The PDK used here is ASAP7 with modified .lib files: the timing, capacitance and power values were changed, while the .lef, .gds and wire RC files are unchanged. All results below are for the modified .lib, and differ from what the original PDK gives.

--- config.mk ---
export PLATFORM = asap7
export DESIGN_NAME = sdm_mash
export DESIGN_NICKNAME = d
export VERILOG_FILES = /design/src/rtl/sdm_mash.sv
export SDC_FILE = /design/constraint.sdc
export NUM_CORES = 1
export LEC_CHECK = 0
export BUFFER_PORTS_ARGS = -buffer_cell BUFx4_ASAP7_75t_R
export CAP_MARGIN = 10
export CORE_ASPECT_RATIO = 0.75
export CORE_MARGIN = 3
export CORE_UTILIZATION = 25
export CORNER = TC
export CTS_BUF_LIST = BUFx8_ASAP7_75t_R BUFx16f_ASAP7_75t_R
export DETAILED_ROUTE_END_ITERATION = 10
export HOLD_SLACK_MARGIN = 5.0
export PLACE_DENSITY = 0.46
export SETUP_SLACK_MARGIN = 2.0
export SLEW_MARGIN = 10
export SYNTH_ARGS = -nofsm -noshare
export SYNTH_HDL_FRONTEND = slang
export SYNTH_SLANG_ARGS = --single-unit
export TC_NLDM_LIB_FILES = /design/modified/asap7sc7p5t_AO_RVT_TT_nldm_211120.lib /design/modified/asap7sc7p5t_INVBUF_RVT_TT_nldm_220122.lib /design/modified/asap7sc7p5t_OA_RVT_TT_nldm_211120.lib /design/modified/asap7sc7p5t_SIMPLE_RVT_TT_nldm_211120.lib /design/modified/asap7sc7p5t_SEQ_RVT_TT_nldm_220123.lib
--- constraint.sdc ---
# times in ps, capacitances in fF
create_clock -name clk -period 4420 [get_ports clk]
set_input_delay 1326 -clock clk [delete_from_list [all_inputs] [get_ports clk]]
set_output_delay 1326 -clock clk [all_outputs]
set_load 1 [all_outputs]
--- src/rtl/sdm_mash.sv ---
// Third-order MASH 1-1-1 sigma-delta modulator for a fractional-N divider.
// Each cycle div_ctrl = N + y (mod 64), y in -3..+4, so the mean ratio is N + din/2^w.

module sdm_acc_stage #(
   parameter int w = 16
) (
   input  logic [w-1:0] acc,
   input  logic [w-1:0] x,
   output logic [w-1:0] s,
   output logic         c
);
   always_comb {c, s} = {1'b0, acc} + {1'b0, x};
endmodule

module sdm_mash #(
   parameter int w = 16
) (
   input  logic                clk,
   input  logic                rstn,
   input  logic [w-1:0]        din,
   input  logic [5:0]          N,
   output logic signed [5:0]   div_ctrl,
   output logic [w-1:0]        sdm_qn
);
   localparam int STAGES = 3;

   logic [STAGES-1:0][w-1:0] acc_q;
   logic [STAGES-1:0][w-1:0] stg_in;
   logic [STAGES-1:0][w-1:0] stg_s;
   logic [STAGES-1:0]        stg_c;
   logic                     d2, d3a, d3b;
   logic signed [3:0]        y;
   logic [5:0]               div_nxt;

   // Each stage integrates the residue of the stage before it.
   genvar g;
   generate
      for (g = 0; g < STAGES; g++) begin : g_stage
         if (g == 0) begin : g_first
            assign stg_in[g] = din;
         end else begin : g_chain
            assign stg_in[g] = stg_s[g-1];
         end
         sdm_acc_stage #(.w(w)) u_stage (
            .acc (acc_q[g]),
            .x   (stg_in[g]),
            .s   (stg_s[g]),
            .c   (stg_c[g])
         );
      end
   endgenerate

   // Noise-cancellation network: c1 + (1-z^-1)c2 + (1-z^-1)^2 c3
   always_comb begin
      y = $signed({3'b000, stg_c[0]})
        + $signed({3'b000, stg_c[1]})
        - $signed({3'b000, d2})
        + $signed({3'b000, stg_c[2]})
        - $signed({2'b00, d3a, 1'b0})
        + $signed({3'b000, d3b});
      div_nxt = N + {{2{y[3]}}, y};
   end

   always_ff @(posedge clk) begin
      if (!rstn) begin
         acc_q    <= '0;
         d2       <= 1'b0;
         d3a      <= 1'b0;
         d3b      <= 1'b0;
         div_ctrl <= '0;
      end else begin
         acc_q    <= stg_s;
         d2       <= stg_c[1];
         d3a      <= stg_c[2];
         d3b      <= d3a;
         div_ctrl <= $signed(div_nxt);
      end
   end

   assign sdm_qn = acc_q[STAGES-1];
endmodule

--- asap7_excerpts/config.mk ---
# Excerpt of asap7/config.mk
# The design's config.mk overrides what is set with ?=.
export DONT_USE_CELLS          = *x1p*_ASAP7* *xp*_ASAP7*
export DONT_USE_CELLS          += SDF* ICG*
export IO_PLACER_H             ?= M4
export IO_PLACER_V             ?= M5
export MIN_ROUTING_LAYER       ?= M2
export MIN_CLK_ROUTING_LAYER   ?= M4
export MAX_ROUTING_LAYER       ?= M7
--- asap7_excerpts/tech.lef ---
# Excerpt of asap7/lef/asap7_tech_1x_201209.lef
LAYER M1
  TYPE ROUTING ;
  DIRECTION VERTICAL ;
  PITCH 0.036 ;
  WIDTH 0.018 ;
END M1
LAYER M2
  TYPE ROUTING ;
  DIRECTION HORIZONTAL ;
  WIDTH 0.018 ;
  PITCH 0.045 0.036 ;
END M2
LAYER M3
  TYPE ROUTING ;
  DIRECTION VERTICAL ;
  PITCH 0.036 ;
  WIDTH 0.018 ;
END M3
LAYER M4
  TYPE ROUTING ;
  DIRECTION HORIZONTAL ;
  PITCH 0.048 ;
  WIDTH 0.024 ;
END M4
LAYER M5
  TYPE ROUTING ;
  DIRECTION VERTICAL ;
  PITCH 0.048 ;
  WIDTH 0.024 ;
END M5
LAYER M6
  TYPE ROUTING ;
  DIRECTION HORIZONTAL ;
  PITCH 0.064 ;
  WIDTH 0.032 ;
END M6
LAYER M7
  TYPE ROUTING ;
  DIRECTION VERTICAL ;
  PITCH 0.064 ;
  WIDTH 0.032 ;
  TYPE ROUTING ;
  DIRECTION VERTICAL ;
END M7
# Excerpt of asap7/lef/asap7sc7p5t_28_R_1x_220121a.lef
SITE asap7sc7p5t
  CLASS CORE ;
  SIZE 0.054 BY 0.270 ;
END asap7sc7p5t
--- asap7_excerpts/setRC.tcl ---
# Excerpt of asap7/setRC.tcl
# Resistance in kohm and capacitance in fF, per um of wire. Final timing uses extracted values instead.
set_layer_rc -layer M2 -resistance 4.62311E-02 -capacitance 1.84542E-01
set_layer_rc -layer M3 -resistance 3.63251E-02 -capacitance 1.53955E-01
set_layer_rc -layer M4 -resistance 2.03083E-02 -capacitance 1.89434E-01
set_layer_rc -layer M5 -resistance 1.93005E-02 -capacitance 1.71593E-01
set_layer_rc -layer M6 -resistance 1.18619E-02 -capacitance 1.76146E-01
set_layer_rc -layer M7 -resistance 1.25311E-02 -capacitance 1.47030E-01
set_wire_rc -signal -resistance 3.23151E-02 -capacitance 1.73323E-01
set_wire_rc -clock -resistance 5.13971E-02 -capacitance 1.44549E-01
--- asap7_excerpts/modified/cells.lib ---
/* Modified .lib (not the original ASAP7 values) */
/* An excerpt, not the whole library; the values are the modified ones that the flow read. Cells:
   for some kinds of gate, the type with the most total area after synthesis (run 1). It also covers
   part of the worst setup path after layout (run 1). Some of that path's arcs have their delay
   table, with only the index points near the path's slews and loads. Of an arc's conditions, only
   those that set its delay on the path are kept. The other tables are samples, cut to their first
   index points. Units and nominal conditions, the same in each file, are given once. Everything
   else is left out. */
/* /design/modified/asap7sc7p5t_AO_RVT_TT_nldm_211120.lib (modified) */
library (asap7sc7p5t_AO_RVT_TT_nldm_211120) {
  delay_model : table_lookup;
  capacitive_load_unit (1,ff);
  leakage_power_unit : "1pW";
  time_unit : "1ps";
  voltage_unit : "1V";
  nom_voltage : 0.7;
  lu_table_template (delay_template_7x7_x1) {
    variable_1 : input_net_transition;
    variable_2 : total_output_net_capacitance;
  }
  cell (AO21x1_ASAP7_75t_R) {
    area : 0.08748;
    leakage_power () {
      value : 220.826;
    }
    pin (Y) {
      direction : output;
      function : "(A1 * A2) + (B)";
    }
    pin (A1) {
      direction : input;
      capacitance : 0.483742;
    }
    pin (A2) {
      direction : input;
      capacitance : 0.495917;
    }
    pin (B) {
      direction : input;
      capacitance : 0.496541;
    }
  }
  cell (AOI21x1_ASAP7_75t_R) {
    area : 0.11664;
    pin (Y) {
      direction : output;
      function : "(!A1 * !B) + (!A2 * !B)";
      timing () {
        related_pin : "A1";
        timing_sense : negative_unate;
        timing_type : combinational;
        cell_fall (delay_template_7x7_x1) {
          index_1 ("20, 40, 80");
          index_2 ("0.36, 0.72, 1.44");
          values ( \
            "10.8871, 12.3065, 14.8763", \
            "13.9507, 15.9235, 19.3821", \
            "17.9599, 20.5863, 25.2465" \
          );
        }
      }
    }
    pin (A1) {
      direction : input;
      capacitance : 0.967892;
    }
    pin (A2) {
      direction : input;
      capacitance : 0.838061;
    }
    pin (B) {
      direction : input;
      capacitance : 0.986902;
    }
  }
}
/* /design/modified/asap7sc7p5t_INVBUF_RVT_TT_nldm_220122.lib (modified) */
library (asap7sc7p5t_INVBUF_RVT_TT_nldm_211120) {
  lu_table_template (delay_template_7x7_x1) {
    variable_1 : input_net_transition;
    variable_2 : total_output_net_capacitance;
  }
  cell (BUFx2_ASAP7_75t_R) {
    area : 0.0729;
    leakage_power () {
      value : 240.11;
    }
    pin (Y) {
      direction : output;
      function : "A";
    }
    pin (A) {
      direction : input;
      capacitance : 0.539622;
    }
  }
  cell (BUFx4_ASAP7_75t_R) {
    area : 0.10206;
    pin (Y) {
      direction : output;
      function : "A";
      timing () {
        related_pin : "A";
        timing_sense : positive_unate;
        timing_type : combinational;
        cell_fall (delay_template_7x7_x1) {
          index_1 ("5, 10, 20");
          index_2 ("2.88, 5.76, 11.52");
          values ( \
            "29.6448, 33.7652, 40.4756", \
            "31.5203, 35.6168, 42.3283", \
            "35.5639, 39.6745, 46.3892" \
          );
        }
      }
    }
    pin (A) {
      direction : input;
      capacitance : 0.544139;
    }
  }
  cell (INVx1_ASAP7_75t_R) {
    area : 0.04374;
    leakage_power () {
      value : 74.1803;
    }
    pin (Y) {
      direction : output;
      function : "!A";
      timing () {
        related_pin : "A";
        timing_sense : negative_unate;
        timing_type : combinational;
        cell_rise (delay_template_7x7_x1) {
          index_1 ("20, 40, 80");
          index_2 ("0.72, 1.44, 2.88, 5.76, 11.52");
          values ( \
            "14.6074, 19.2384, 26.6674, 40.8965, 69.3527", \
            "19.7693, 26.0802, 35.5775, 50.352, 78.7664", \
            "26.5656, 35.4354, 48.8133, 68.4427, 98.221" \
          );
        }
      }
    }
    pin (A) {
      direction : input;
      capacitance : 0.638526;
    }
  }
}
/* /design/modified/asap7sc7p5t_OA_RVT_TT_nldm_211120.lib (modified) */
library (asap7sc7p5t_OA_RVT_TT_nldm_211120) {
  lu_table_template (delay_template_7x7_x1) {
    variable_1 : input_net_transition;
    variable_2 : total_output_net_capacitance;
  }
  cell (OA211x2_ASAP7_75t_R) {
    area : 0.11664;
    leakage_power () {
      value : 345.412;
    }
    pin (Y) {
      direction : output;
      function : "(A1 * B * C) + (A2 * B * C)";
    }
    pin (A1) {
      direction : input;
      capacitance : 0.458806;
    }
    pin (A2) {
      direction : input;
      capacitance : 0.485894;
    }
    pin (B) {
      direction : input;
      capacitance : 0.370183;
    }
    pin (C) {
      direction : input;
      capacitance : 0.380187;
    }
  }
  cell (OA31x2_ASAP7_75t_R) {
    area : 0.2187;
    pin (Y) {
      direction : output;
      function : "(A1 * B1) + (A2 * B1) + (A3 * B1)";
      timing () {
        related_pin : "A1";
        timing_sense : positive_unate;
        timing_type : combinational;
        cell_rise (delay_template_7x7_x1) {
          index_1 ("10, 20");
          index_2 ("1.44, 2.88");
          values ( \
            "52.7492, 60.0015", \
            "58.3023, 65.5627" \
          );
        }
      }
    }
    pin (A1) {
      direction : input;
      capacitance : 0.828851;
    }
    pin (A2) {
      direction : input;
      capacitance : 0.833138;
    }
    pin (A3) {
      direction : input;
      capacitance : 0.999822;
    }
    pin (B1) {
      direction : input;
      capacitance : 0.471692;
    }
  }
}
/* /design/modified/asap7sc7p5t_SIMPLE_RVT_TT_nldm_211120.lib (modified) */
library (asap7sc7p5t_SIMPLE_RVT_TT_nldm_211120) {
  lu_table_template (delay_template_7x7_x1) {
    variable_1 : input_net_transition;
    variable_2 : total_output_net_capacitance;
  }
  power_lut_template (power_template_7x7_x1) {
    variable_1 : input_transition_time;
    variable_2 : total_output_net_capacitance;
  }
  cell (AND2x2_ASAP7_75t_R) {
    area : 0.08748;
    leakage_power () {
      value : 274.108;
    }
    pin (Y) {
      direction : output;
      function : "(A * B)";
      timing () {
        related_pin : "B";
        timing_sense : positive_unate;
        timing_type : combinational;
        cell_rise (delay_template_7x7_x1) {
          index_1 ("20, 40, 80");
          index_2 ("1.44, 2.88");
          values ( \
            "39.9896, 45.9304", \
            "48.4481, 54.5342", \
            "59.636, 65.7883" \
          );
        }
      }
      internal_power () {
        related_pin : "B";
        rise_power (power_template_7x7_x1) {
          index_1 ("5, 10");
          index_2 ("1.44, 2.88, 5.76");
          values ( \
            "0.159338, 0.166552, 0.173938", \
            "0.156261, 0.163395, 0.170951" \
          );
        }
      }
    }
    pin (A) {
      direction : input;
      capacitance : 0.488159;
    }
    pin (B) {
      direction : input;
      capacitance : 0.531585;
    }
  }
  cell (FAx1_ASAP7_75t_R) {
    area : 0.20412;
    pin (CON) {
      direction : output;
      function : "(!A * !B) + (!A * !CI) + (!B * !CI)";
      timing () {
        related_pin : "CI";
        timing_sense : negative_unate;
        timing_type : combinational;
        when : "(!A * B)";
        cell_rise (delay_template_7x7_x1) {
          index_1 ("20, 40");
          index_2 ("2.88, 5.76, 11.52");
          values ( \
            "45.6494, 71.4081, 122.364", \
            "53.1147, 78.7107, 129.75" \
          );
        }
      }
    }
    pin (SN) {
      direction : output;
      function : "(A * B * !CI) + (A * !B * CI) + (!A * B * CI) + (!A * !B * !CI)";
    }
    pin (A) {
      direction : input;
      capacitance : 1.88177;
    }
    pin (B) {
      direction : input;
      capacitance : 2.05661;
    }
    pin (CI) {
      direction : input;
      capacitance : 1.53929;
    }
  }
  cell (MAJx2_ASAP7_75t_R) {
    area : 0.13122;
    leakage_power () {
      value : 369.685;
    }
    pin (Y) {
      direction : output;
      function : "(A * B) + (A * C) + (B * C)";
    }
    pin (A) {
      direction : input;
      capacitance : 0.615547;
    }
    pin (B) {
      direction : input;
      capacitance : 1.16154;
    }
    pin (C) {
      direction : input;
      capacitance : 0.98778;
    }
  }
  cell (NAND2x1_ASAP7_75t_R) {
    area : 0.08748;
    leakage_power () {
      value : 232.651;
    }
    pin (Y) {
      direction : output;
      function : "(!A) + (!B)";
      timing () {
        related_pin : "A";
        timing_sense : negative_unate;
        timing_type : combinational;
        cell_rise (delay_template_7x7_x1) {
          index_1 ("5, 10");
          index_2 ("0.72, 1.44, 2.88");
          values ( \
            "10.0658, 12.9411, 18.5491", \
            "11.7297, 14.6994, 20.2887" \
          );
        }
      }
    }
    pin (A) {
      direction : input;
      capacitance : 1.01989;
    }
    pin (B) {
      direction : input;
      capacitance : 1.02004;
    }
  }
  cell (NOR2x1_ASAP7_75t_R) {
    area : 0.08748;
    leakage_power () {
      value : 186.283;
    }
    pin (Y) {
      direction : output;
      function : "(!A * !B)";
      timing () {
        related_pin : "A";
        timing_sense : negative_unate;
        timing_type : combinational;
        cell_rise (delay_template_7x7_x1) {
          index_1 ("5, 10, 20");
          index_2 ("0.72, 1.44");
          values ( \
            "9.4011, 12.243", \
            "10.9242, 13.7885", \
            "13.3423, 16.5296" \
          );
        }
      }
    }
    pin (A) {
      direction : input;
      capacitance : 1.12152;
    }
    pin (B) {
      direction : input;
      capacitance : 1.13924;
    }
  }
  cell (OR2x2_ASAP7_75t_R) {
    area : 0.08748;
    leakage_power () {
      value : 309.383;
    }
    pin (Y) {
      direction : output;
      function : "(A) + (B)";
    }
    pin (A) {
      direction : input;
      capacitance : 0.481381;
    }
    pin (B) {
      direction : input;
      capacitance : 0.494726;
    }
  }
  cell (OR3x2_ASAP7_75t_R) {
    area : 0.10206;
    pin (Y) {
      direction : output;
      function : "(A) + (B) + (C)";
      timing () {
        related_pin : "C";
        timing_sense : positive_unate;
        timing_type : combinational;
        cell_fall (delay_template_7x7_x1) {
          index_1 ("10, 20, 40");
          index_2 ("1.44, 2.88, 5.76");
          values ( \
            "62.585, 69.7579, 81.1687", \
            "66.0716, 73.2633, 84.7318", \
            "72.8006, 79.977, 91.4184" \
          );
        }
      }
    }
    pin (A) {
      direction : input;
      capacitance : 0.561887;
    }
    pin (B) {
      direction : input;
      capacitance : 0.523556;
    }
    pin (C) {
      direction : input;
      capacitance : 0.551447;
    }
  }
  cell (XNOR2x2_ASAP7_75t_R) {
    area : 0.16038;
    leakage_power () {
      value : 312.229;
    }
    pin (Y) {
      direction : output;
      function : "(A * B) + (!A * !B)";
      timing () {
        related_pin : "A";
        timing_sense : positive_unate;
        timing_type : combinational;
        when : "B";
        cell_rise (delay_template_7x7_x1) {
          index_1 ("5, 10, 20");
          index_2 ("1.44, 2.88");
          values ( \
            "23.4613, 27.4207", \
            "24.6983, 28.6572", \
            "27.1069, 31.0527" \
          );
        }
      }
      internal_power () {
        related_pin : "B";
        when : "!A";
        rise_power (power_template_7x7_x1) {
          index_1 ("5, 10");
          index_2 ("1.44, 2.88, 5.76");
          values ( \
            "0.568042, 0.577134, 0.586068", \
            "0.563449, 0.572164, 0.580771" \
          );
        }
      }
    }
    pin (A) {
      direction : input;
      capacitance : 1.20609;
    }
    pin (B) {
      direction : input;
      capacitance : 1.16603;
    }
  }
}
/* /design/modified/asap7sc7p5t_SEQ_RVT_TT_nldm_220123.lib (modified) */
library (asap7sc7p5t_SEQ_RVT_TT_nldm_220123) {
  lu_table_template (delay_template_7x7) {
    variable_1 : input_net_transition;
    variable_2 : total_output_net_capacitance;
  }
  power_lut_template (passive_power_template_7x1) {
    variable_1 : input_transition_time;
  }
  cell (DFFHQNx1_ASAP7_75t_R) {
    area : 0.2916;
    leakage_power () {
      value : 438.798;
    }
    pin (QN) {
      direction : output;
      function : "IQN";
      timing () {
        related_pin : "CLK";
        timing_sense : non_unate;
        timing_type : rising_edge;
        cell_rise (delay_template_7x7) {
          index_1 ("5, 10");
          index_2 ("0.72, 1.44, 2.88");
          values ( \
            "46.4167, 51.2409, 59.098", \
            "48.1252, 52.9548, 60.8135" \
          );
        }
      }
    }
    pin (CLK) {
      direction : input;
      capacitance : 0.474736;
      internal_power () {
        when : "(!D * !QN)";
        fall_power (passive_power_template_7x1) {
          index_1 ("5, 10");
          values ( \
            "0.539407, 0.536181" \
          );
        }
      }
    }
    pin (D) {
      direction : input;
      capacitance : 0.558822;
    }
    ff (IQN,IQNN) {
      clocked_on : "CLK";
      next_state : "!D";
    }
  }
}
Results with the modified .lib:
* Yosys cells after proc, flatten, opt, wreduce, memory -nomap -nowiden *
Cells that the tools add are included.

word-level totals
  input bits = 24
  register bits = 57

cells by class
  add/subtract/negate cells = 9

operators with widths
  operator                   count
  adder 16 x 16 -> 17 bit    3
  adder 6 bit                1
  adder 3 x 2 -> 4 bit       1
  adder 4 x 2 -> 4 bit       1
  subtractor 4 x 3 -> 4 bit  1
  subtractor 2 x 1 -> 3 bit  1
  adder 1 x 1 -> 2 bit       1

* Longest topological paths before layout *
Gate-level depths: netlist (run 1).

  depth in word-level cells = 8
  depth in mapped cells = 32
  gate-level depth less buffers = 32

* Hierarchy *
A second synthesis (run 1) with hierarchy kept.

second synthesis, totals
  cells, all modules = 592
  area total of the unflattened synthesis = 71.675 sq um

modules (own cells, without submodules)
  module         times used  area each (sq um)  cells an instance
  sdm_acc_stage  3           13.895             120
  sdm_mash       1           29.991             232

* Least setup slack after synthesis (run 1) *
OpenSTA, ideal clock, no wires.

  kind = input-to-reg
  from = input din[0]
  to = register div_ctrl[5]
  setup time = 8.5 ps
  arrival time = 2,647.6 ps
  stages = 29
  setup slack = 1,763.9 ps
  path through = AND2x2 -> FAx1 -> FAx1 -> FAx1 -> INVx1 -> FAx1 -> INVx1 -> FAx1 -> OR2x2 -> OA31x2 -> MAJx2 -> MAJx2 -> MAJx2 -> MAJx2 -> OA221x2 -> OR2x2 -> OAI21x1 -> OA211x2 -> OR2x2 -> FAx1 -> INVx1 -> AND2x2 -> FAx1 -> INVx1 -> FAx1 -> INVx1 -> OR3x1 -> AND4x1 -> OR3x2

RTL lines
  what                                   RTL line  RTL
  start: declaration                     20        input logic [w-1:0] din,
  adder 16 x 16 -> 17 bit (2 in series)  12        always_comb {c, s} = {1'b0, acc} + {1'b0, x};
  named net g_stage[1].u_stage.s[2]      9         output logic [w-1:0] s,
  adder 16 x 16 -> 17 bit                12
  named net g_stage[2].u_stage.c         10        output logic c
  adder 3 x 2 -> 4 bit                   58        + $signed({3'b000, stg_c[2]})
  subtractor 4 x 3 -> 4 bit              59        - $signed({2'b00, d3a, 1'b0})
  adder 4 x 2 -> 4 bit                   60        + $signed({3'b000, d3b});
  adder 6 bit                            61        div_nxt = N + {{2{y[3]}}, y};
  end signal: assignment                 76        div_ctrl <= $signed(div_nxt);
  end: declaration                       22        output logic signed [5:0] div_ctrl,

The timed path passes the listed nets, and every way through them passes these cells.
A chain may end at the register's enable or synchronous reset.

* Final worst setup path (run 1) *
Same ends and word-level chain as after synthesis.

* Cells and area after synthesis (run 1), for the excerpt's cell types *
instances and area
  library cell                   count  area of all instances (sq um)
  DFFHQNx1                       57     16.621
  XNOR2x2                        66     10.585
  AND2x2                         51     4.461
  INVx1                          74     3.237
  MAJx2                          24     3.149
  FAx1                           12     2.449
  NOR2x1                         27     2.362
  BUFx2                          28     2.041
  NAND2x1                        21     1.837
  OR2x2                          21     1.837
  OA211x2                        14     1.633
  AO21x1                         18     1.575
  OA31x2                         4      0.875
  AOI21x1                        6      0.700
  OR3x2                          2      0.204
  types not in the excerpt (28)  121    16.446
  all cells                      546    70.013

* Worst setup path after layout (run 1), arc by arc *
Extracted parasitics: loads include the wires, and delays are computed at the effective capacitance, not at the whole load.

start of the path
  kind = input-to-reg
  arrival at the input port = 1,326.0 ps

arcs
  library cell      pins       edge in and out  input wire delay (ps)  slew at the input (ps)  output load (fF)  cell delay (ps)  output arrival (ps)
  BUFx4             A to Y     fall to fall     0.1                    0.2                     3.00              28.0             1,354.0
  AND2x2            B to Y     fall to fall     0.1                    14.9                    1.59              37.9             1,392.1
  FAx1              CI to SN   fall to fall     0.1                    17.5                    3.69              108.1            1,500.2
  FAx1              B to CON   fall to rise     0.4                    125.2                   2.82              82.2             1,582.8
  FAx1              CI to CON  rise to fall     0.2                    100.1                   2.78              59.9             1,643.0
  FAx1              CON to SN  fall to rise     0.0                    72.1                    0.74              31.1             1,674.1
  INVx1             A to Y     rise to fall     0.0                    55.2                    2.61              33.2             1,707.3
  FAx1              B to CON   fall to rise     0.1                    38.3                    0.72              34.8             1,742.2
  INVx1             A to Y     rise to fall     0.0                    45.7                    1.61              24.5             1,766.8
  FAx1              CI to CON  fall to rise     0.1                    27.4                    2.88              48.3             1,815.2
  AND2x2            B to Y     rise to rise     0.3                    78.2                    0.91              56.8             1,872.3
  OA31x2            A1 to Y    rise to rise     0.1                    19.1                    1.22              56.7             1,929.1
  [... 9 more ...]  -          -                -                      -                       -                 -                -
  FAx1              B to CON   fall to rise     0.1                    24.0                    2.94              49.9             2,366.6
  FAx1              CON to SN  rise to fall     0.0                    78.8                    1.83              37.4             2,404.0
  INVx1             A to Y     fall to rise     0.1                    66.1                    0.54              22.2             2,426.4
  AND2x2            B to Y     rise to rise     0.0                    24.9                    1.58              42.6             2,469.0
  FAx1              CI to CON  rise to fall     0.1                    20.9                    0.68              21.3             2,490.4
  INVx1             A to Y     fall to rise     0.0                    26.3                    1.71              22.8             2,513.3
  FAx1              CI to CON  rise to fall     0.2                    27.5                    1.97              32.5             2,546.0
  INVx1             A to Y     fall to rise     0.1                    43.7                    3.01              37.4             2,583.5
  AND3x1            A to Y     rise to rise     0.2                    45.4                    0.74              53.0             2,636.7
  OR3x1             C to Y     rise to rise     0.1                    22.6                    1.09              36.9             2,673.7
  AOI21x1           A1 to Y    rise to fall     0.1                    24.2                    0.67              12.8             2,686.6
  OR3x2             C to Y     fall to fall     0.1                    18.8                    0.70              61.9             2,748.6

at the end point
  arrival time = 2,748.7 ps
  data required time = 4,472.5 ps
  setup slack = 1,723.9 ps

Results with the modified .lib:
==> out/metrics.cfg, run 1 <==
[final_layout]
layout.cells.most_common = INVx1_ASAP7_75t_R
final_nets = 607
share_of_final_layout_standard_cells_stronger_than_drive_strength_1 = 0.491
area_growth_pct = 10.8
most-common-layout-cells = 75 x INVx1_ASAP7_75t_R, 66 x XNOR2x2_ASAP7_75t_R, 57 x DFFHQNx1_ASAP7_75t_R
stdcell_area_um2 = 77.6
num-fill-cells = 1229
antenna-diode-count = 0

[floorplanning]
io_pins = 46
fp-row-count = 52
die_area_um2 = 519
die_h_um = 20.5
start_util = 0.259
design.core.area_um2 = 271
chipWidth_um = 25.3

[route]
route.detailed.vias_per_inst = 6.49
routed-wl-m4_um = 67
post_drt_wl_per_cell_um = 2.03
totalWireLength_um = 1380
wl_on_m2_um = 679
drc = 0
number_of_design_rule_violations_left_by_the_first_detailed_router_iteration = 72
m3_length_um = 556
via_count = 4414
route.antenna.remaining_nets = 0
highest-signal-layer = M5
dr.pass1.iters = 3

[flow_run]
cap_viol_max_count = 0

[placement]
routabilityCongestion = 0.527
buffer_ports.inserted = 45
placedInstanceArea_um2 = 75.2
dpl.hpwl_um = 1100

[critical_path]
cp.arrival_ps = 2749
crit_path_max_incr_delay_ps = 108
timing.critical_path.from = din[0]
critical-path-slowest-cell = FAx1_ASAP7_75t_R
critPathRequiredTime_ps = 4473
origin_of_the_critical_flop_to_flop_path = acc_q[0]
path_common_cell = FAx1_ASAP7_75t_R
timing.setup.critical_path_class = input pin to flop
critical_path_peak_fanout = 4
setup.worst_path.start_class = input pin
critPathCaptureType = flop

[timing]
rsz_0062_raised_after_global_routing = no
relSlewSlack = 0.600
tns_ps = 0
fin_worst_hold_slack_ps = 95.4
hold_viol = 0
max_clock_freq_mhz = 371
max_transition_viols_final = 0
finalSetupViolations = 0
worst_clock_skew_ps = 3.23
final_min_period_over_clock_period = 0.610
timing_worst_slew_pin_value_ps = 128
layout_min_cycle_time_ps = 2696

[yosys]
synth-seq-cells = 57
async_flop_share = 0
synth.yosys.warnings = 1
syn_inst = 546
synth_ff_type = DFFHQNx1_ASAP7_75t_R
yosysSeqAreaShare = 0.237
synthesis.nets = 582
yosys.cell_types.count = 43
avgSynthCellArea_um2 = 0.128
syn-cell-area_um2 = 70.0

[clocking]
postCtsResizedCells = 0
cts_max_path_buffers = 2
post_cts_setup_buffers = 0
clk_latency_ps = 62
cts_sinks = 57
hold_buffers_post_cts = 0
clk_pin_slew_ps = 17
tritoncts = done
cts_buffers = 9
clk_root_buf = BUFx8_ASAP7_75t_R
htree_levels = 3

[run_status]
result_of_the_run = finished clean

[global_route]
grt_start_max_net_pins = 40
grt_remaining_overflow = 0
wire_length_of_the_first_global_routing_pass_um = 2130
first_global_vias = 4126
global_route_usage_sum = 0.0324

[hold_path]
hold_path.class = flop to flop
hold_path.startpoint = sdm_qn[2]

registers in the layout, summed over array words and instances, names as in the netlist:
name,cells
sdm_qn,16
div_ctrl,6
d3a,1
d2,1
acc_q,32
d3b,1
worst max-delay path: cells and delay by family:
family	cells	cell delay, ps
fa+ha+maj	12	642
simple gates	8	384
compound gates	5	224
buf+inv	6	168
through the flow:
step | setup slack (ps) | utilization | instances
after floorplan | 1764 | - | 546
after global placement | 1664 | 0.278 | 664
after detailed placement | 1650 | 0.278 | 664
after CTS | 1710 | 0.287 | 680
after global routing | 1655 | 0.287 | 680
final | 1724 | 0.287 | 680
layout make-up:
class / count / area (um2) / area share
clock inverter: 5 / 0.321 / 0.00414
clock buffer: 11 / 2.07 / 0.0267
sequential: 57 / 16.6 / 0.214
tap: 104 / 3.03 / 0.0391
timing repair buffer: 46 / 4.68 / 0.0603
inverter: 75 / 3.30 / 0.0425
multi-input combinational: 382 / 47.5 / 0.613
worst paths after layout:
check / endpoint / slack (ps) / cells after the start
worst max register to register: div_ctrl[5] / 2934 / 31
worst min-delay path: sdm_qn[2] / 95 / 3
worst min register to register: sdm_qn[2] / 95 / 3
worst max-delay path: div_ctrl[5] / 1724 / 31
synth_stat cells, drive strengths merged, types with 7 or more instances:
cell / instances / share of area
XOR2: 14 / 0.032
MAJ: 24 / 0.045
AO22: 8 / 0.015
OA211: 14 / 0.023
NAND2: 21 / 0.026
INV: 75 / 0.047
OR2: 21 / 0.026
DFFHQN: 57 / 0.24
OR3: 7 / 0.0092
AND4: 9 / 0.013
AND2: 51 / 0.064
FA: 12 / 0.035
XNOR2: 67 / 0.15
OA21: 8 / 0.012
BUF: 32 / 0.037
AND3: 12 / 0.015
AO21: 19 / 0.024
OAI21: 9 / 0.015
NOR2: 27 / 0.034
kinds of logic after synthesis:
group           after synthesis  synth area share
buf+inv                     107            0.0837
simple gates                161             0.213
xor+xnor                     81             0.186
flops                        57             0.237
fa+ha+maj                    36            0.0800
compound gates              104             0.200
layer usage:
metal  global-route usage  up-vias
M4                0.00981       53
M5                 0.0158        0
M7                      0        -
M1                      -     1834
M2                 0.0823     2402
M3                 0.0518      125
M6                      0        0
Power of run 1 is left out: the tool's default activity adds up to more than one toggle a clock period on the data nets, which glitch-free logic cannot reach.
==> run 2: changes to the inputs <==
ABC_AREA = 1   (was default)
PLACE_DENSITY = 0.48   (was 0.46)
clock period = 2160 ps   (was 4420 ps; I/O delays follow)
Results with the modified .lib:
==> out/metrics.cfg, run 2 <==
[critical_path]
critical_path_peak_fanout = 3  ; was 4
timing.setup.critical_path_class = input pin to flop  ; unchanged
cp.arrival_ps = 1725  ; was 2749 ps
setup.worst_path.start_class = input pin  ; unchanged
critical-path-slowest-cell = FAx1_ASAP7_75t_R  ; unchanged
critPathRequiredTime_ps = 2207  ; was 4473 ps
critPathCaptureType = flop  ; unchanged
path_common_cell = FAx1_ASAP7_75t_R  ; unchanged
crit_path_max_incr_delay_ps = 107  ; was 108 ps
r2r_slack_ps = 1023  ; was 2934 ps

[clocking]
clk_latency_ps = 61  ; was 62 ps
hold_buffers_post_cts = 0  ; unchanged
tritoncts = done  ; unchanged
post_cts_setup_buffers = 0  ; unchanged
postCtsResizedCells = 0  ; unchanged
cts_sinks = 57  ; unchanged
cts_max_path_buffers = 2  ; unchanged
cts_buffers = 9  ; unchanged
clk_root_buf = BUFx8_ASAP7_75t_R  ; unchanged
clk_pin_slew_ps = 16  ; was 17 ps
htree_levels = 3  ; unchanged

[yosys]
syn-cell-area_um2 = 72.9  ; was 70.0 um2
synthesis.nets = 683  ; was 582
yosysSeqAreaShare = 0.228  ; was 0.237
ys_top_cells_by_area = DFFHQNx1_ASAP7_75t_R 23%, AOI21x1_ASAP7_75t_R 12%, NOR2x1_ASAP7_75t_R 12%, NAND2x1_ASAP7_75t_R 9.8%, INVx1_ASAP7_75t_R 7.6%  ; was DFFHQNx1_ASAP7_75t_R 24%, XNOR2x2_ASAP7_75t_R 15%, AND2x2_ASAP7_75t_R 6.4%, INVx1_ASAP7_75t_R 4.6%, MAJx2_ASAP7_75t_R 4.5%
yosysMostFrequentCell = INVx1_ASAP7_75t_R  ; unchanged
synth.yosys.warnings = 1  ; unchanged
syn_inst = 647  ; was 546
synth_common_cells = 126 x INVx1_ASAP7_75t_R, 98 x NOR2x1_ASAP7_75t_R, 82 x NAND2x1_ASAP7_75t_R, 75 x AOI21x1_ASAP7_75t_R, 57 x DFFHQNx1_ASAP7_75t_R  ; was 74 x INVx1_ASAP7_75t_R, 66 x XNOR2x2_ASAP7_75t_R, 57 x DFFHQNx1_ASAP7_75t_R, 51 x AND2x2_ASAP7_75t_R, 28 x BUFx2_ASAP7_75t_R
yosys.cell_types.count = 30  ; was 43
synth-seq-cells = 57  ; unchanged
synth_ff_type = DFFHQNx1_ASAP7_75t_R  ; unchanged
synth_largest_type_area_fraction = 0.228  ; was 0.237
avgSynthCellArea_um2 = 0.113  ; was 0.128 um2
async_flop_share = 0  ; unchanged
cell_type_with_the_highest_aggregate_area_in_the_netlist = DFFHQNx1_ASAP7_75t_R  ; unchanged

[floorplanning]
io_pins = 46  ; unchanged
design.core.area_um2 = 281  ; was 271 um2
chipWidth_um = 25.7  ; was 25.3 um
start_util = 0.259  ; about the same
fp-row-count = 53  ; was 52
die_area_um2 = 534  ; was 519 um2
die_h_um = 20.8  ; was 20.5 um

[global_route]
global_route.usage.m4 = 0.0101  ; was 0.00981
grt_start_max_net_pins = 40  ; unchanged
wire_length_of_the_first_global_routing_pass_um = 2100  ; was 2130 um
grt_remaining_overflow = 0  ; unchanged
globalRoute.busiestLayer = M2  ; unchanged
first_global_vias = 4168  ; was 4126
grt_use_m2 = 0.0784  ; was 0.0823
global_route_usage_sum = 0.0306  ; was 0.0324
use_m3 = 0.0508  ; was 0.0518

[route]
drc = 0  ; unchanged
via_count = 4411  ; was 4414
route.detailed.vias_per_inst = 5.57  ; was 6.49
number_of_design_rule_violations_left_by_the_first_detailed_router_iteration = 49  ; was 72
route.antenna.remaining_nets = 0  ; unchanged
totalWireLength_um = 1320  ; was 1380 um
dr.pass1.iters = 3  ; unchanged
post_drt_wl_per_cell_um = 1.66  ; was 2.03 um

[final_layout]
most-common-layout-cells = 126 x INVx1_ASAP7_75t_R, 98 x NOR2x1_ASAP7_75t_R, 82 x NAND2x1_ASAP7_75t_R  ; was 75 x INVx1_ASAP7_75t_R, 66 x XNOR2x2_ASAP7_75t_R, 57 x DFFHQNx1_ASAP7_75t_R
num-fill-cells = 1338  ; was 1229
area_growth_pct = 11.4  ; was 10.8%
max_reg_flops = 32  ; unchanged
share_of_final_layout_standard_cells_stronger_than_drive_strength_1 = 0.274  ; was 0.491
multiInputGateArea_um2 = 47.8  ; was 47.5 um2
antenna-diode-count = 0  ; unchanged
layout.cells.most_common = INVx1_ASAP7_75t_R  ; unchanged
final-seq-area_um2 = 16.6  ; unchanged
final_nets = 718  ; was 607
register_containing_the_most_flip_flops_in_the_final_layout = acc_q  ; unchanged

[timing]
tns_ps = 0  ; unchanged
layout_min_cycle_time_ps = 1678
layout_setup_ws_ps = 482  ; was 1724 ps
final_min_period_over_clock_period = 0.777
rsz_0062_raised_after_global_routing = no  ; unchanged
max_transition_viols_final = 0  ; unchanged
max_clock_freq_mhz = 596
finalSetupViolations = 0  ; unchanged
timing_worst_slew_pin_value_ps = 202  ; was 128 ps
relSlewSlack = 0.369  ; was 0.600
worst_clock_skew_ps = 3.05  ; was 3.23 ps
hold_viol = 0  ; unchanged

[placement]
routabilityCongestion = 0.508  ; was 0.527
dp_slack_ps = 407  ; was 1650 ps
buffer_ports.inserted = 45  ; unchanged
dpl.hpwl_um = 1100  ; about the same

[run_status]
result_of_the_run = finished clean  ; unchanged

[flow_run]
cap_viol_max_count = 0  ; unchanged

[hold_path]
hold_path.class = flop to flop  ; unchanged

run 2: through the flow:
| stage | util | instances | instance area, um2 | hold WS, ps |
|---|---|---|---|---|
| after floorplan | - | 647 | 72.9 | 70.2 |
| after global placement | 0.281 | 777 | 79.0 | 73.8 |
| after detailed placement | 0.281 | 777 | 79.0 | 74.9 |
| after CTS | 0.289 | 792 | 81.2 | 75.6 |
| after global routing | 0.289 | 792 | 81.2 | 76.9 |
| final | 0.289 | 792 | 81.2 | 75.3 |
run 2: area by class of cell:
class | count | area share
Timing Repair Buffer | 46 | 0.0576
Inverter | 148 | 0.0844
Sequential cell | 57 | 0.205
Multi-Input combinational cell | 420 | 0.589
Clock inverter | 4 | 0.00287
Clock buffer | 11 | 0.0237
Tap cell | 106 | 0.0381
run 2: cells by family after synthesis:
kind of cell,share of synthesized area
AOI/OAI and AO/OA,0.162
adders and majority gates,0.0444
buffers and inverters,0.116
and+or+nand+nor,0.331
DFF,0.228
xor gates and xnor gates,0.119
run 2: metal layers:
| metal | vias up | routed length (um) |
|---|---|---|
| M5 | 0 | 44 |
| M6 | 0 | 0 |
| M2 | 2310 | 673 |
| M4 | 51 | 67 |
| M3 | 94 | 531 |
| M1 | 1956 | - |
| M7 | - | 0 |
run 2: critical path: cells and delay by family:
family          cells  cell delay, ps
simple gates        7             131
buf+inv             7             178
xor+xnor            1              49
fa+ha+maj          10             590
compound gates      6             124
run 2: final timing paths:
path,start,to,cells after the start
max reg2reg,acc_q[0],div_ctrl[4],31
min reg2reg,sdm_qn[0],sdm_qn[0],2
min,sdm_qn[0],sdm_qn[0],2
max,din[0],div_ctrl[4],31
Power of run 2 is left out for the same reason.
==> run 3: changes to the inputs <==
clock period = 1510 ps   (was 2160 ps; I/O delays follow)
Results with the modified .lib:
==> out/metrics.cfg, run 3 (same netlist as run 2, synthesis figures left out) <==
[run_status]
result_of_the_run = finished clean  ; unchanged

[timing]
hold_viol = 0  ; unchanged
timing_worst_slew_pin_value_ps = 201  ; was 202 ps
layout_min_cycle_time_ps = 1417
max_clock_freq_mhz = 706
max_transition_viols_final = 0  ; unchanged
tns_ps = 0  ; unchanged
worst_clock_skew_ps = 3.81  ; was 3.05 ps
rsz_0062_raised_after_global_routing = no  ; unchanged
finalSetupViolations = 0  ; unchanged
relSlewSlack = 0.372  ; was 0.369
final_min_period_over_clock_period = 0.938

[critical_path]
critPathRequiredTime_ps = 1559  ; was 2207 ps
rr_worst_depth = 32  ; was 31
cp.arrival_ps = 1466  ; was 1725 ps
path_delay_family = adder cells  ; unchanged
timing.setup.critical_path_class = input pin to flop  ; unchanged
critical-path-slowest-cell = FAx1_ASAP7_75t_R  ; unchanged
path_common_cell = FAx1_ASAP7_75t_R  ; unchanged
critical_path_peak_fanout = 3  ; unchanged
critPathCaptureType = flop  ; unchanged
worst-path-stages = 32  ; was 31
setup.worst_path.start_class = input pin  ; unchanged
path_buf_inv = 8  ; was 7
crit_path_max_incr_delay_ps = 93  ; was 107 ps

[floorplanning]
design.core.area_um2 = 281  ; unchanged
io_pins = 46  ; unchanged
die_area_um2 = 534  ; unchanged
die_h_um = 20.8  ; unchanged
fp-row-count = 53  ; unchanged
chipWidth_um = 25.7  ; unchanged
start_util = 0.259  ; unchanged

[flow_run]
cap_viol_max_count = 0  ; unchanged

[clocking]
clk_pin_slew_ps = 17  ; was 16 ps
clk_latency_ps = 62  ; was 61 ps
tritoncts = done  ; unchanged
postCtsResizedCells = 0  ; unchanged
post_cts_setup_buffers = 0  ; unchanged
cts_buffers = 9  ; unchanged
cts_max_path_buffers = 2  ; unchanged
htree_levels = 3  ; unchanged
cts_sinks = 57  ; unchanged
hold_buffers_post_cts = 0  ; unchanged
clk_root_buf = BUFx8_ASAP7_75t_R  ; unchanged

[final_layout]
antenna-diode-count = 0  ; unchanged
layout.cells.most_common = INVx1_ASAP7_75t_R  ; unchanged
most-common-layout-cells = 125 x INVx1_ASAP7_75t_R, 98 x NOR2x1_ASAP7_75t_R, 82 x NAND2x1_ASAP7_75t_R  ; was 126 x INVx1_ASAP7_75t_R, 98 x NOR2x1_ASAP7_75t_R, 82 x NAND2x1_ASAP7_75t_R
num-fill-cells = 1358  ; was 1338
share_of_final_layout_standard_cells_stronger_than_drive_strength_1 = 0.278  ; was 0.274
area_growth_pct = 12.7  ; was 11.4%
final-seq-area_um2 = 16.6  ; unchanged
multiInputGateArea_um2 = 47.8  ; unchanged
max_reg_flops = 32  ; unchanged
register_containing_the_most_flip_flops_in_the_final_layout = acc_q  ; unchanged
final_nets = 719  ; was 718

[hold_path]
timing.hold.worst_path_depth = 2  ; unchanged
hold_path.class = flop to flop  ; unchanged

[placement]
buffer_ports.inserted = 45  ; unchanged
dpl.hpwl_um = 1090  ; was 1100 um
routabilityCongestion = 0.511  ; was 0.508

[route]
number_of_design_rule_violations_left_by_the_first_detailed_router_iteration = 80  ; was 49
m3_length_um = 543  ; was 531 um
via_count = 4465  ; was 4411
route.antenna.remaining_nets = 0  ; unchanged
drc = 0  ; unchanged
route.detailed.vias_per_inst = 5.62  ; was 5.57
wl_on_m2_um = 661  ; was 673 um
dr.pass1.iters = 3  ; unchanged
totalWireLength_um = 1320  ; about the same
post_drt_wl_per_cell_um = 1.66  ; about the same
routed-wl-m4_um = 68  ; was 67 um

[global_route]
global_route_usage_sum = 0.0307  ; was 0.0306
grt_remaining_overflow = 0  ; unchanged
first_global_vias = 4061  ; was 4168
grt_start_max_net_pins = 40  ; unchanged
wire_length_of_the_first_global_routing_pass_um = 2080  ; was 2100 um

[run 3: cell type report]
cell class / count / share of cell area
clock buffer: 13 / 0.0330
clock inverter: 3 / 0.00302
inverter: 148 / 0.0835
multi-input combinational: 420 / 0.582
sequential: 57 / 0.202
tap: 106 / 0.0377
timing repair buffer: 47 / 0.0581
[run 3: worst register-to-register path: cells and delay by family (launching register included)]
kind            cells  stage delay, ps
compound gates      6             125
fa+ha+maj          10             491
simple gates        7             133
flops               1              58
xor+xnor            1              49
buf+inv             8             203
[run 3: final timing paths]
kind / start / endpoint / slack (ps)
max reg2reg: acc_q[0] / div_ctrl[4] / 438
min: sdm_qn[0] / sdm_qn[0] / 75
max: din[0] / div_ctrl[4] / 93
min reg2reg: sdm_qn[0] / sdm_qn[0] / 75
[run 3: through the flow]
stage               hold slack, ps   util  instance area [um2]  worst slack (ps)  instances
finish                        75.0  0.292                 82.1              93.1        794
global route                  78.1  0.292                 82.1              46.4        794
CTS                           75.1  0.292                 82.1              89.4        794
detailed placement            74.2  0.281                 79.1              22.3        778
global placement              73.8  0.281                 79.1              25.7        778
floorplan                     70.2      -                 72.9              72.3        647
[run 3: routing by layer]
layer,share of wire,global-route usage
M6,0,0
M2,0.50,0.0775
M5,0.033,0.00895
M7,0,0
M3,0.41,0.0514
M4,0.052,0.0122
Power of run 3 is left out for the same reason.
